**config.mk**
```make
export PLATFORM = ihp-sg13g2
export DESIGN_NAME = funct_generator_fifo_reader_flat
export DESIGN_NICKNAME = d
export VERILOG_FILES = /design/src/rtl/funct_generator_fifo_reader_if.sv /design/src/rtl/funct_generator_fifo_reader.sv /design/src/flat_wrapper.sv
export SDC_FILE = /design/constraint.sdc
export NUM_CORES = 1
export LEC_CHECK = 0
export BUFFER_PORTS_ARGS = -buffer_cell sg13g2_buf_2
export CORE_ASPECT_RATIO = 1.1
export CORE_MARGIN = 30
export CORE_UTILIZATION = 30
export CTS_CLUSTER_DIAMETER = 120
export DETAILED_ROUTE_END_ITERATION = 16
export PLACE_DENSITY_LB_ADDON = 0.08
export SYNTH_ARGS = -nofsm -noshare
export SYNTH_HDL_FRONTEND = slang
export SYNTH_SLANG_ARGS = --single-unit
```
**constraint.sdc**
```tcl
create_clock -name clk -period 3 [get_ports clk]
set_clock_uncertainty 0.1 [all_clocks]
set_input_delay 0.3 -clock clk [delete_from_list [all_inputs] [get_ports clk]]
set_output_delay 0.3 -clock clk [all_outputs]
set_load 0.05 [all_outputs]
```
**src/rtl/funct_generator_fifo_reader_if.sv**
```systemverilog
// FIFO-side and DAC-side signal bundle of the sample FIFO reader.
// master drives control/FIFO inputs, slave is the reader itself.
interface funct_generator_fifo_reader_if #(
  parameter int DATA_WIDTH = 16,
  parameter int DIV_WIDTH  = 8,
  parameter int CNT_WIDTH  = 16
);
  logic                  en_i;
  logic [DIV_WIDTH-1:0]  clk_div_i;
  logic                  fifo_empty_i;
  logic [DATA_WIDTH-1:0] fifo_data_i;
  logic                  fifo_rd_en_o;
  logic                  dac_csn_o;
  logic                  dac_sclk_o;
  logic                  dac_sdata_o;
  logic                  busy_o;
  logic                  underrun_o;
  logic [CNT_WIDTH-1:0]  frame_cnt_o;

  modport master (
    output en_i, clk_div_i, fifo_empty_i, fifo_data_i,
    input  fifo_rd_en_o, dac_csn_o, dac_sclk_o, dac_sdata_o,
    input  busy_o, underrun_o, frame_cnt_o
  );

  modport slave (
    input  en_i, clk_div_i, fifo_empty_i, fifo_data_i,
    output fifo_rd_en_o, dac_csn_o, dac_sclk_o, dac_sdata_o,
    output busy_o, underrun_o, frame_cnt_o
  );
endinterface

```
**src/rtl/funct_generator_fifo_reader.sv**
```systemverilog
// Pops samples from the generator FIFO and shifts them MSB-first
// onto a csn/sclk/sdata DAC link at a programmable bit rate.
module funct_generator_fifo_reader #(
  parameter int DATA_WIDTH = 16,
  parameter int DIV_WIDTH  = 8,
  parameter int CNT_WIDTH  = 16
) (
  input logic clk,
  input logic rst,
  funct_generator_fifo_reader_if.slave bus
);
  localparam int HPW = $clog2(2 * DATA_WIDTH);
  localparam logic [HPW-1:0] HP_LAST = HPW'(2 * DATA_WIDTH - 1);
  localparam logic [HPW-1:0] HP_ONE = HPW'(1);
  localparam logic [DIV_WIDTH-1:0] DIV_ONE = DIV_WIDTH'(1);
  localparam logic [CNT_WIDTH-1:0] CNT_ONE = CNT_WIDTH'(1);

  typedef enum logic [2:0] {
    IDLE, POP, LOAD, SHIFT, GAP
  } state_t;

  state_t state, state_n;

  logic [DATA_WIDTH-1:0] shreg;
  logic [DIV_WIDTH-1:0]  h_q;
  logic [DIV_WIDTH-1:0]  div_cnt;
  logic [HPW-1:0]        hp_cnt;
  logic [CNT_WIDTH-1:0]  frames;
  logic                  sclk_q;
  logic                  under_q;
  logic                  div_done;
  logic                  hp_last;
  logic                  start_ok;

  // h_q holds H-1, so a half-period spans div_cnt = 0..h_q
  assign div_done = (div_cnt == h_q);
  assign hp_last  = (hp_cnt == HP_LAST);
  assign start_ok = bus.en_i && !bus.fifo_empty_i;

  always_ff @(posedge clk or posedge rst) begin
    if (rst) state <= IDLE;
    else     state <= state_n;
  end

  always_comb begin
    state_n = state;
    unique case (state)
      IDLE:  if (start_ok) state_n = POP;
      POP:   state_n = LOAD;
      LOAD:  state_n = SHIFT;
      SHIFT: if (div_done && hp_last) state_n = GAP;
      GAP:
        if (div_done) state_n = start_ok ? POP : IDLE;
      default: state_n = IDLE;
    endcase
  end

  always_ff @(posedge clk or posedge rst) begin
    if (rst) begin
      shreg   <= '0;
      h_q     <= '0;
      div_cnt <= '0;
      hp_cnt  <= '0;
      frames  <= '0;
      sclk_q  <= 1'b0;
      under_q <= 1'b0;
    end else begin
      unique case (state)
        IDLE:
          if (!bus.en_i) under_q <= 1'b0;
        LOAD: begin
          shreg   <= bus.fifo_data_i;
          h_q     <= bus.clk_div_i;
          div_cnt <= '0;
          hp_cnt  <= '0;
          sclk_q  <= 1'b0;
        end
        SHIFT:
          if (div_done) begin
            div_cnt <= '0;
            hp_cnt  <= hp_cnt + HP_ONE;
            sclk_q  <= ~sclk_q;
            if (sclk_q)
              shreg <= {shreg[DATA_WIDTH-2:0], 1'b0};
            if (hp_last) begin
              sclk_q <= 1'b0;
              frames <= frames + CNT_ONE;
            end
          end else begin
            div_cnt <= div_cnt + DIV_ONE;
          end
        GAP:
          if (div_done) begin
            div_cnt <= '0;
            if (bus.en_i && bus.fifo_empty_i)
              under_q <= 1'b1;
          end else begin
            div_cnt <= div_cnt + DIV_ONE;
          end
        default: ;
      endcase
    end
  end

  assign bus.fifo_rd_en_o = (state == POP);
  assign bus.dac_csn_o    = (state != SHIFT);
  assign bus.dac_sclk_o   = sclk_q;
  assign bus.dac_sdata_o  = (state == SHIFT) && shreg[DATA_WIDTH-1];
  assign bus.busy_o       = (state != IDLE);
  assign bus.underrun_o   = under_q;
  assign bus.frame_cnt_o  = frames;
endmodule

```
**src/flat_wrapper.sv**
```systemverilog
// flat-port wrapper written by rule: the top's interface ports become plain ports
module funct_generator_fifo_reader_flat 
#(
  parameter int DATA_WIDTH = 16,
  parameter int DIV_WIDTH  = 8,
  parameter int CNT_WIDTH  = 16
)
  (clk, rst, bus_en_i, bus_clk_div_i, bus_fifo_empty_i, bus_fifo_data_i, bus_fifo_rd_en_o, bus_dac_csn_o, bus_dac_sclk_o, bus_dac_sdata_o, bus_busy_o, bus_underrun_o, bus_frame_cnt_o);
  funct_generator_fifo_reader_if #(.DATA_WIDTH(DATA_WIDTH), .DIV_WIDTH(DIV_WIDTH), .CNT_WIDTH(CNT_WIDTH)) bus_i ();
  input logic clk;
  input logic rst;
  input wire logic [$bits(bus_i.en_i)-1:0] bus_en_i;
  input wire logic [$bits(bus_i.clk_div_i)-1:0] bus_clk_div_i;
  input wire logic [$bits(bus_i.fifo_empty_i)-1:0] bus_fifo_empty_i;
  input wire logic [$bits(bus_i.fifo_data_i)-1:0] bus_fifo_data_i;
  output wire logic [$bits(bus_i.fifo_rd_en_o)-1:0] bus_fifo_rd_en_o;
  output wire logic [$bits(bus_i.dac_csn_o)-1:0] bus_dac_csn_o;
  output wire logic [$bits(bus_i.dac_sclk_o)-1:0] bus_dac_sclk_o;
  output wire logic [$bits(bus_i.dac_sdata_o)-1:0] bus_dac_sdata_o;
  output wire logic [$bits(bus_i.busy_o)-1:0] bus_busy_o;
  output wire logic [$bits(bus_i.underrun_o)-1:0] bus_underrun_o;
  output wire logic [$bits(bus_i.frame_cnt_o)-1:0] bus_frame_cnt_o;
  assign bus_i.en_i = bus_en_i;
  assign bus_i.clk_div_i = bus_clk_div_i;
  assign bus_i.fifo_empty_i = bus_fifo_empty_i;
  assign bus_i.fifo_data_i = bus_fifo_data_i;
  assign bus_fifo_rd_en_o = bus_i.fifo_rd_en_o;
  assign bus_dac_csn_o = bus_i.dac_csn_o;
  assign bus_dac_sclk_o = bus_i.dac_sclk_o;
  assign bus_dac_sdata_o = bus_i.dac_sdata_o;
  assign bus_busy_o = bus_i.busy_o;
  assign bus_underrun_o = bus_i.underrun_o;
  assign bus_frame_cnt_o = bus_i.frame_cnt_o;
  funct_generator_fifo_reader #(.DATA_WIDTH(DATA_WIDTH), .DIV_WIDTH(DIV_WIDTH), .CNT_WIDTH(CNT_WIDTH)) u_core (.clk(clk), .rst(rst), .bus(bus_i));
endmodule
```
# ---- After elaboration in Yosys (flattened, before gate mapping)
# Index checks and enable logic that the tools add are counted.
dict set report classes {
  n_reduce_logical 16
  mux 19
  add_sub_neg 3
  eq_ne 14
  n_bitwise 1
}
# operator n
set op_table {}
lappend op_table {{$mux W16} 2}
lappend op_table {{$pmux W16 S2} 1}
lappend op_table {{$add A16 B1 Y16 const B} 1}
lappend op_table {{$pmux W8 S2} 1}
lappend op_table {{$pmux W3 S5} 1}
lappend op_table {{$ne A2 B1 Y1 const B} 6}
lappend op_table {{$pmux W5 S2} 1}
lappend op_table {{$mux W3} 3}
lappend op_table {{$reduce_and A3 Y1} 3}
lappend op_table {{$add A8 B1 Y8 const B} 1}
lappend op_table {{$eq A8 B8 Y1} 1}
lappend op_table {{$mux W8} 1}
lappend op_table {{$eq A3 B2 Y1 const B} 2}
lappend op_table {{$mux W1} 6}
lappend op_table {{$reduce_bool A2 Y1} 3}
lappend op_table {{$add A5 B1 Y5 const B} 1}
lappend op_table {{$eq A5 B5 Y1 const B} 1}
lappend op_table {{$mux W5} 1}
lappend op_table {{$logic_and A1 B1 Y1} 4}
lappend op_table {{$pmux W1 S2} 2}
lappend op_table {{$reduce_and A4 Y1} 1}
lappend op_table {{$eq A3 B1 Y1 const B} 1}
lappend op_table {{$eq A3 B3 Y1 const B} 1}
lappend op_table {{$logic_not A3 Y1} 1}
lappend op_table {{7 further kinds} 7}
dict set report totals {
  elab_cells 61
  register_bits 58
  input_bits 28
}

# ---- Longest topological paths before layout
# Gate-level depths: netlist of run 1.
dict set report depth {
  ltp_word 5
  depth_mapped 8
}

# ---- Least setup slack after synthesis of run 1
# No wires, ideal clock.
dict set report synth_timing {
  path_kind {reg-to-reg}
  start {reg u_core.frames[1] (netlist: u_core.bus.frame_cnt_o[1])}
  end {reg u_core.frames[15] (netlist: u_core.bus.frame_cnt_o[15])}
  path_stages_with_launch 6
  arrival_ns 1.225
  setup_ns 0.129
  synth_period_minus_slack_ns 1.454
  n_path_buf 0
  t_required_ns 2.771
  path_slack_ns 1.546
  path_cell_list {dfrbpq_1 -> nand4_1 -> nor4_2 -> nand4_1 -> nor4_2 -> xor2_1}
}
dict set report synth_via {
  elab_chain_cells 1
}
# item line
set synth_lines {}
lappend synth_lines {{start: declaration} funct_generator_fifo_reader.sv:28} ;# logic [CNT_WIDTH-1:0] frames;
lappend synth_lines {{start signal: assignment} funct_generator_fifo_reader.sv:87} ;# frames <= frames + CNT_ONE;
lappend synth_lines {{$add A16 B1 Y16} funct_generator_fifo_reader.sv:87}
# No other way between the ends.
# A chain may end at the register's enable or synchronous reset.

# ---- Worst setup path after layout of run 1
dict set report layout_timing {
  start {reg u_core.state[0]}
  end {out bus_dac_sdata_o}
}
dict set report layout_via {
  elab_chain_cells 2
}
# item line
set layout_lines {}
lappend layout_lines {{start: declaration} funct_generator_fifo_reader.sv:22} ;# state_t state, state_n;
lappend layout_lines {{start signal: assignment} funct_generator_fifo_reader.sv:42} ;# else state <= state_n;
lappend layout_lines {{$eq A3 B2 Y1} funct_generator_fifo_reader.sv:108} ;# assign bus.dac_sdata_o = (state == SHIFT) && shreg[DATA_WIDTH-1];
lappend layout_lines {{$logic_and A1 B1 Y1} funct_generator_fifo_reader.sv:108}
lappend layout_lines {{end: declaration} flat_wrapper.sv:19} ;# output wire logic [$bits(bus_i.dac_sdata_o)-1:0] bus_dac_sdata_o;
# No other way between the ends.

==> summary.txt, run 1 <==
Pwr
  – Peak ir drop on the vdd network: 5.89 mV
  – Power Density: 377 nW/um^2
  – Lkg Pwr: 0.718 uW

Routing
  – Wire per inst: 28.3 um
  – First-pass DRT Iterations: 4
  – DR vias/cell: 5.90
  – Routed vias: between 2k and 2.5k
  – Metal3 WL post-DR: 4810 um
  – Metal4 wire len: 29 um
  – 1st-iter DRT viols: 112
  – Post-DRT Antenna Nets: 0
  – DRC viols: 0
  – Overall routed net length: 10700 um
  – WL Metal2: between 5000 and 6000 um

Worst hold path
  – Hold WC Path Type: in -> reg
  – Hold wc startpoint: bus_clk_div_i[3]
  – WHS Endpoint: u_core.h_q[3]
  – Worst Hold Path Cells: 2

Layout
  – Fin cells: 378
  – Multi-input gate area: about 2200 um^2
  – Area Growth Syn to Fin: 16.5%
  – Commonest non-fill, non-tap cell in the layout: dfrbpq_1
  – Commonest non-fill, non-tap cells in the layout: dfrbpq_1, buf_2, inv_1
  – Post-layout nets: 402
  – Share of layout cells above drive strength 1: 0.206
  – Fillcell total: 1125
  – Diode count: 0
  – Seq. cell area: 2840 um^2

Logic synthesis
  – Count of cell types in the netlist: 35
  – Share of the synthesized area in the top cell type: 0.532
  – Yosys warning count: 1
  – Post-Syn Nets: 324
  – Synth Cell Area: 5340 um^2
  – Cells after synthesis: 296
  – Post-Syn Area per Cell: 18.0 um^2
  – Post-synth top flop: dfrbpq_1
  – Post-synthesis register bit count: 58
  – Area leader, netlist: dfrbpq_1
  – Post-synthesis sequential area ratio: 0.532
  – Synth area leaders: dfrbpq_1, xnor2_1, nand3_1

Worst setup path
  – FF-to-FF Start: u_core.state[0]
  – Worst r2r path cells: 8
  – Crit path kind: reg -> out
  – Crit path required time: roughly 2.6 ns
  – CP Capture Type: primary output
  – RR Endpoint: u_core.shreg[6]
  – Critical path arrival: 1.59 ns
  – CP Max Fanout: 8
  – Startpoint Class: flop
  – R2R setup slack: 1.27 ns

Clocking
  – CTS tree: built
  – Clk sinks: 58
  – CTS Buf Count: 17
  – CTS clk-pin slew, worst paths: around 0.03 ns
  – Worst-skew pair later-pin latency: between 0.3 and 0.4 ns
  – Post-CTS setup buffer count: 0
  – H-tree Lvls: 4
  – Post-CTS Resized: 0
  – Max Buffers Root-to-Sink: 2
  – Post-CTS Hold Buffers: 0
  – CTS root buf: buf_4

Placed design
  – Pre-CTS setup slack: 1.29 ns
  – Placed instance count: 355
  – Port bufs: slightly below 50
  – Detail Placement HPWL: 8260 um
  – RD Place Congestion: 0.498

Status
  – Status: finished, violations left
  – Violated checks: fanout limit

GRT
  – Initial antenna violation count: 0
  – First-pass GRT wire length: 16500 um
  – Largest net degree at the start of global routing: 17
  – Global route total overflow: 0
  – Number of global-route vias before repair: 2412
  – Gr usage total: 0.0405

Timing
  – Final Critical Period: 1.99 ns
  – Worst-Margin Slew: 0.392 ns
  – Endpoints failing setup: 0
  – Max Slew Vio Count: 0
  – RSZ-0062 raised after global routing: false
  – Setup ws final: 1.01 ns
  – Setup TNS Final: 0 ns
  – Relative slew slack: 0.844
  – Fin crit share: 0.663
  – Final Hold Viols: 0
  – Max Freq: 0.503 GHz
  – Max-fanout violation count: 1

Floorplan
  – Die Area: between 30000 and 40000 um^2
  – Cell Rows: 36
  – Starting density of the core: 0.310
  – # IOs: 50
  – Core ar.: approximately 17000 um^2
  – Tap Cells: 0
  – Die W: 187 um
  – Die Ht: 200 um

Job
  – Max_cap viols: 0
[registers in the layout, indices dropped and copies added (netlist names)]
register                flops
u_core.bus.frame_cnt_o     16
u_core.shreg               16
u_core.h_q                  8
u_core.bus.underrun_o       1
u_core.hp_cnt               5
u_core.state                3
u_core.div_cnt              8
u_core.bus.dac_sclk_o       1
[how the worst max path moves through the flow]
stage / from / endpoint / slack [ns]
after floorplan: rst / u_core.bus.dac_sclk_o / 1.38
after global placement: u_core.div_cnt[1] / u_core.bus.frame_cnt_o[11] / 1.31
after detailed placement: u_core.state[0] / u_core.shreg[8] / 1.29
after CTS: u_core.state[0] / bus_dac_sdata_o / 0.97
after global routing: u_core.state[0] / bus_dac_sdata_o / 0.86
final: u_core.state[0] / bus_dac_sdata_o / 1.01
[cell usage after synthesis, drive strengths merged (2+ instances only)]
| cell type | instances |
|---|---|
| dfrbpq | 58 |
| inv | 28 |
| nand3 | 26 |
| nor2 | 19 |
| o21ai | 19 |
| xnor2 | 19 |
| a22oi | 16 |
| buf | 16 |
| nor3 | 15 |
| xor2 | 14 |
| nand2 | 10 |
| nand4 | 10 |
| mux2 | 8 |
| nor4 | 8 |
| a21o | 5 |
| and2 | 5 |
| a21oi | 4 |
| nand2b | 4 |
| and4 | 3 |
| a221oi | 2 |
| nor2b | 2 |
[cell type report]
class                   count  area share
flip-flops and latches     58       0.457
multi-input cells         194       0.348
repair buffers             75       0.102
clock buffers              17      0.0630
inverters                  28      0.0248
clock inverters             6     0.00525
[kinds of logic after synthesis]
group / synth area share
AND/OR/NAND/NOR: 0.198
flip-flops: 0.532
XOR/XNOR: 0.0897
buffers and inverters: 0.0622
AO/OA/AOI/OAI: 0.0910
multiplexers: 0.0272
[report_power, final]
part	internal, uW	switching [uW]
registers	1290	85.6
logic	152	172
clock network	407	234
[per-stage QoR]
stage	hold WS, ns	area (um^2)	total power [uW]	utilization
final	0.0542	6220	2340	0.361
after global routing	0.0207	6220	2460	0.361
after CTS	0.0333	6220	2370	0.361
after detailed placement	0.174	5800	1720	0.336
after global placement	0.166	5800	1720	0.336
after floorplan	0.177	5340	1620	-
[worst max-delay path, cell delays in order (launching register included)]
cell	delay [ns]
dfrbpq_1	0.27
inv_1	0.13
nor2_1	0.32
inv_2	0.15
buf_1	0.16
nor2_1	0.08
buf_2	0.16
[routing by layer]
layer   up-vias  part of all wire  track usage
Metal1     1241                 -            -
Metal2      982              0.55       0.0981
Metal3        6              0.45       0.0668
Metal4        0            0.0027            0
Metal5        -                 0            0
(Power assumes the default switching activity.)
==> inputs of run 2 (changes only) <==
Clock period 3 ns to 1.66 ns, I/O delays scaled along.
==> run 2 against run 1 <==
- the run still ends with fanout limit unresolved
- combinational power grew 110%
- flip-flop and latch count is the same
- die area is the same
- non-clock buffer count grew 39
- register-to-register slack lost 1.1 ns
- clock power grew 81%
- critical endpoint is now u_core.bus.frame_cnt_o[11]
==> summary.txt, run 2 (same netlist as run 1, synthesis figures left out) <==
Routing
  – WL Metal2: 5990 um
  – DR vias/cell: 5.68
  – First-pass DRT Iterations: 4
  – Metal4 wire len: 85 um
  – DRC viols: 0
  – Metal3 WL post-DR: 4990 um
  – Routed vias: 2369
  – Overall routed net length: 11100 um
  – Post-DRT Antenna Nets: 0
  – Wire per inst: 26.5 um
  – 1st-iter DRT viols: a little under 80

Timing
  – RSZ-0062 raised after global routing: false
  – Endpoints failing setup: 0
  – Final Hold Viols: 0
  – Final Critical Period: 1.51 ns
  – Fin crit share: 0.909
  – Max-fanout violation count: 1
  – Hold WS: 0.0463 ns
  – Max Freq: 0.663 GHz
  – Relative slew slack: 0.892
  – Setup TNS Final: 0 ns
  – Worst-Margin Slew: 0.272 ns
  – Max Slew Vio Count: 0

Worst setup path
  – Critical path arrival: 1.62 ns
  – Crit path kind: reg -> reg
  – Crit path required time: 1.77 ns
  – CP Max Fanout: 7
  – CP Capture Type: flop
  – Startpoint Class: flop

Pwr
  – Power Density: approximately 630 nW/um^2
  – Sw Pwr: 896 uW
  – Combinational power share: 0.156
  – Peak ir drop on the vdd network: 9.88 mV
  – Sw Ratio: 0.209
  – Lkg Pwr: 0.696 uW
  – Flop pwr share: 0.574
  – Total power: 4290 uW
  – Clock power frac: 0.270
  – Int Pwr: 3400 uW

Layout
  – Commonest non-fill, non-tap cells in the layout: dfrbpq_1, buf_2, inv_1, buf_1
  – Post-layout nets: 441
  – Diode count: 0
  – Commonest non-fill, non-tap cell in the layout: dfrbpq_1
  – Finished Core Util: 0.393
  – Share of layout cells above drive strength 1: 0.204
  – Area Growth Syn to Fin: 26.8%

Floorplan
  – Cell Rows: 36
  – Tap Cells: 0
  – Die Area: 37400 um^2
  – Die W: 187 um
  – Core ar.: approximately 17000 um^2
  – # IOs: 50
  – Die Ht: 200 um
  – Starting density of the core: 0.310

Clocking
  – Max Buffers Root-to-Sink: 2
  – CTS root buf: buf_4
  – H-tree Lvls: 4
  – CTS tree: built
  – CTS Buf Count: 17
  – Worst-skew pair later-pin latency: 0.34 ns
  – CTS clk-pin slew, worst paths: ~0.03 ns
  – Clk sinks: 58
  – Post-CTS setup buffer count: 0

Job
  – Max_cap viols: 0

GRT
  – Largest net degree at the start of global routing: 17
  – Number of global-route vias before repair: 2570
  – Gr usage total: 0.0415
  – First-pass GRT wire length: 17100 um
  – Initial antenna violation count: 0
  – Global route total overflow: 0

Worst hold path
  – Hold WC Path Type: in -> async

Status
  – Violated checks: fanout limit
  – Status: finished, violations left

Placed design
  – Port bufs: approximately 50
  – Detail Placement HPWL: 8540 um
  – RD Place Congestion: 0.503
[run 2: path summary, 6_finish.rpt]
check                                             end  cells past startpoint  slack [ns]                  startpoint
min                                     u_core.h_q[6]                      2        0.05                         rst
max in group asynchronous             u_core.shreg[0]                      4        0.98                         rst
max reg2reg                u_core.bus.frame_cnt_o[11]                      6        0.15           u_core.div_cnt[5]
min in group clk           u_core.bus.frame_cnt_o[15]                      1        0.17  u_core.bus.frame_cnt_o[15]
min reg2reg                u_core.bus.frame_cnt_o[15]                      1        0.17  u_core.bus.frame_cnt_o[15]
max                        u_core.bus.frame_cnt_o[11]                      6        0.15           u_core.div_cnt[5]
[run 2: worst max-delay path: stages (launching register included)]
cell,delay (ns)
dfrbpq_1,0.22
xnor2_1,0.11
nand4_1,0.23
or2_1,0.27
buf_4,0.14
nor4_1,0.20
xor2_1,0.13
[run 2: metrics by stage]
stage               worst slack (ns)  std cells  area, um^2
floorplan                      0.169        296        5340
global placement               0.174        368        5910
detailed placement             0.159        368        5910
CTS                           0.0639        417        6760
global route                  0.0330        417        6770
finish                         0.152        417        6770
[run 2: area by class of cell]
class	count	area (um^2)
Clock buffer	17	392
Clock inverter	6	32.7
Fill cell	1089	10500
Inverter	28	154
Multi-Input combinational cell	194	2170
Sequential cell	58	2840
Timing Repair Buffer	114	1180
[run 2: power by group through the flow]
stage | Combinational (uW) | Sequential, uW | Clock, uW
floorplan | 460 | 2470 | 0
global placement | 635 | 2490 | 0
detailed placement | 632 | 2490 | 0
CTS | 674 | 2470 | 1190
global route | 745 | 2490 | 1250
finish | 670 | 2470 | 1160
[run 2: what timing repair did]
item	in CTS	in global routing
gates resized for setup	1	3
hold buffers	26	0
endpoints found under the hold margin	26	0
endpoints found under the setup margin	1	1
[run 2: metal layers]
metal	vias to the layer above	GRT usage	part of all wire
Metal5	-	0	0
Metal4	0	0	0.0077
Metal3	12	0.0693	0.45
Metal2	1034	0.0999	0.54
Metal1	1323	-	-
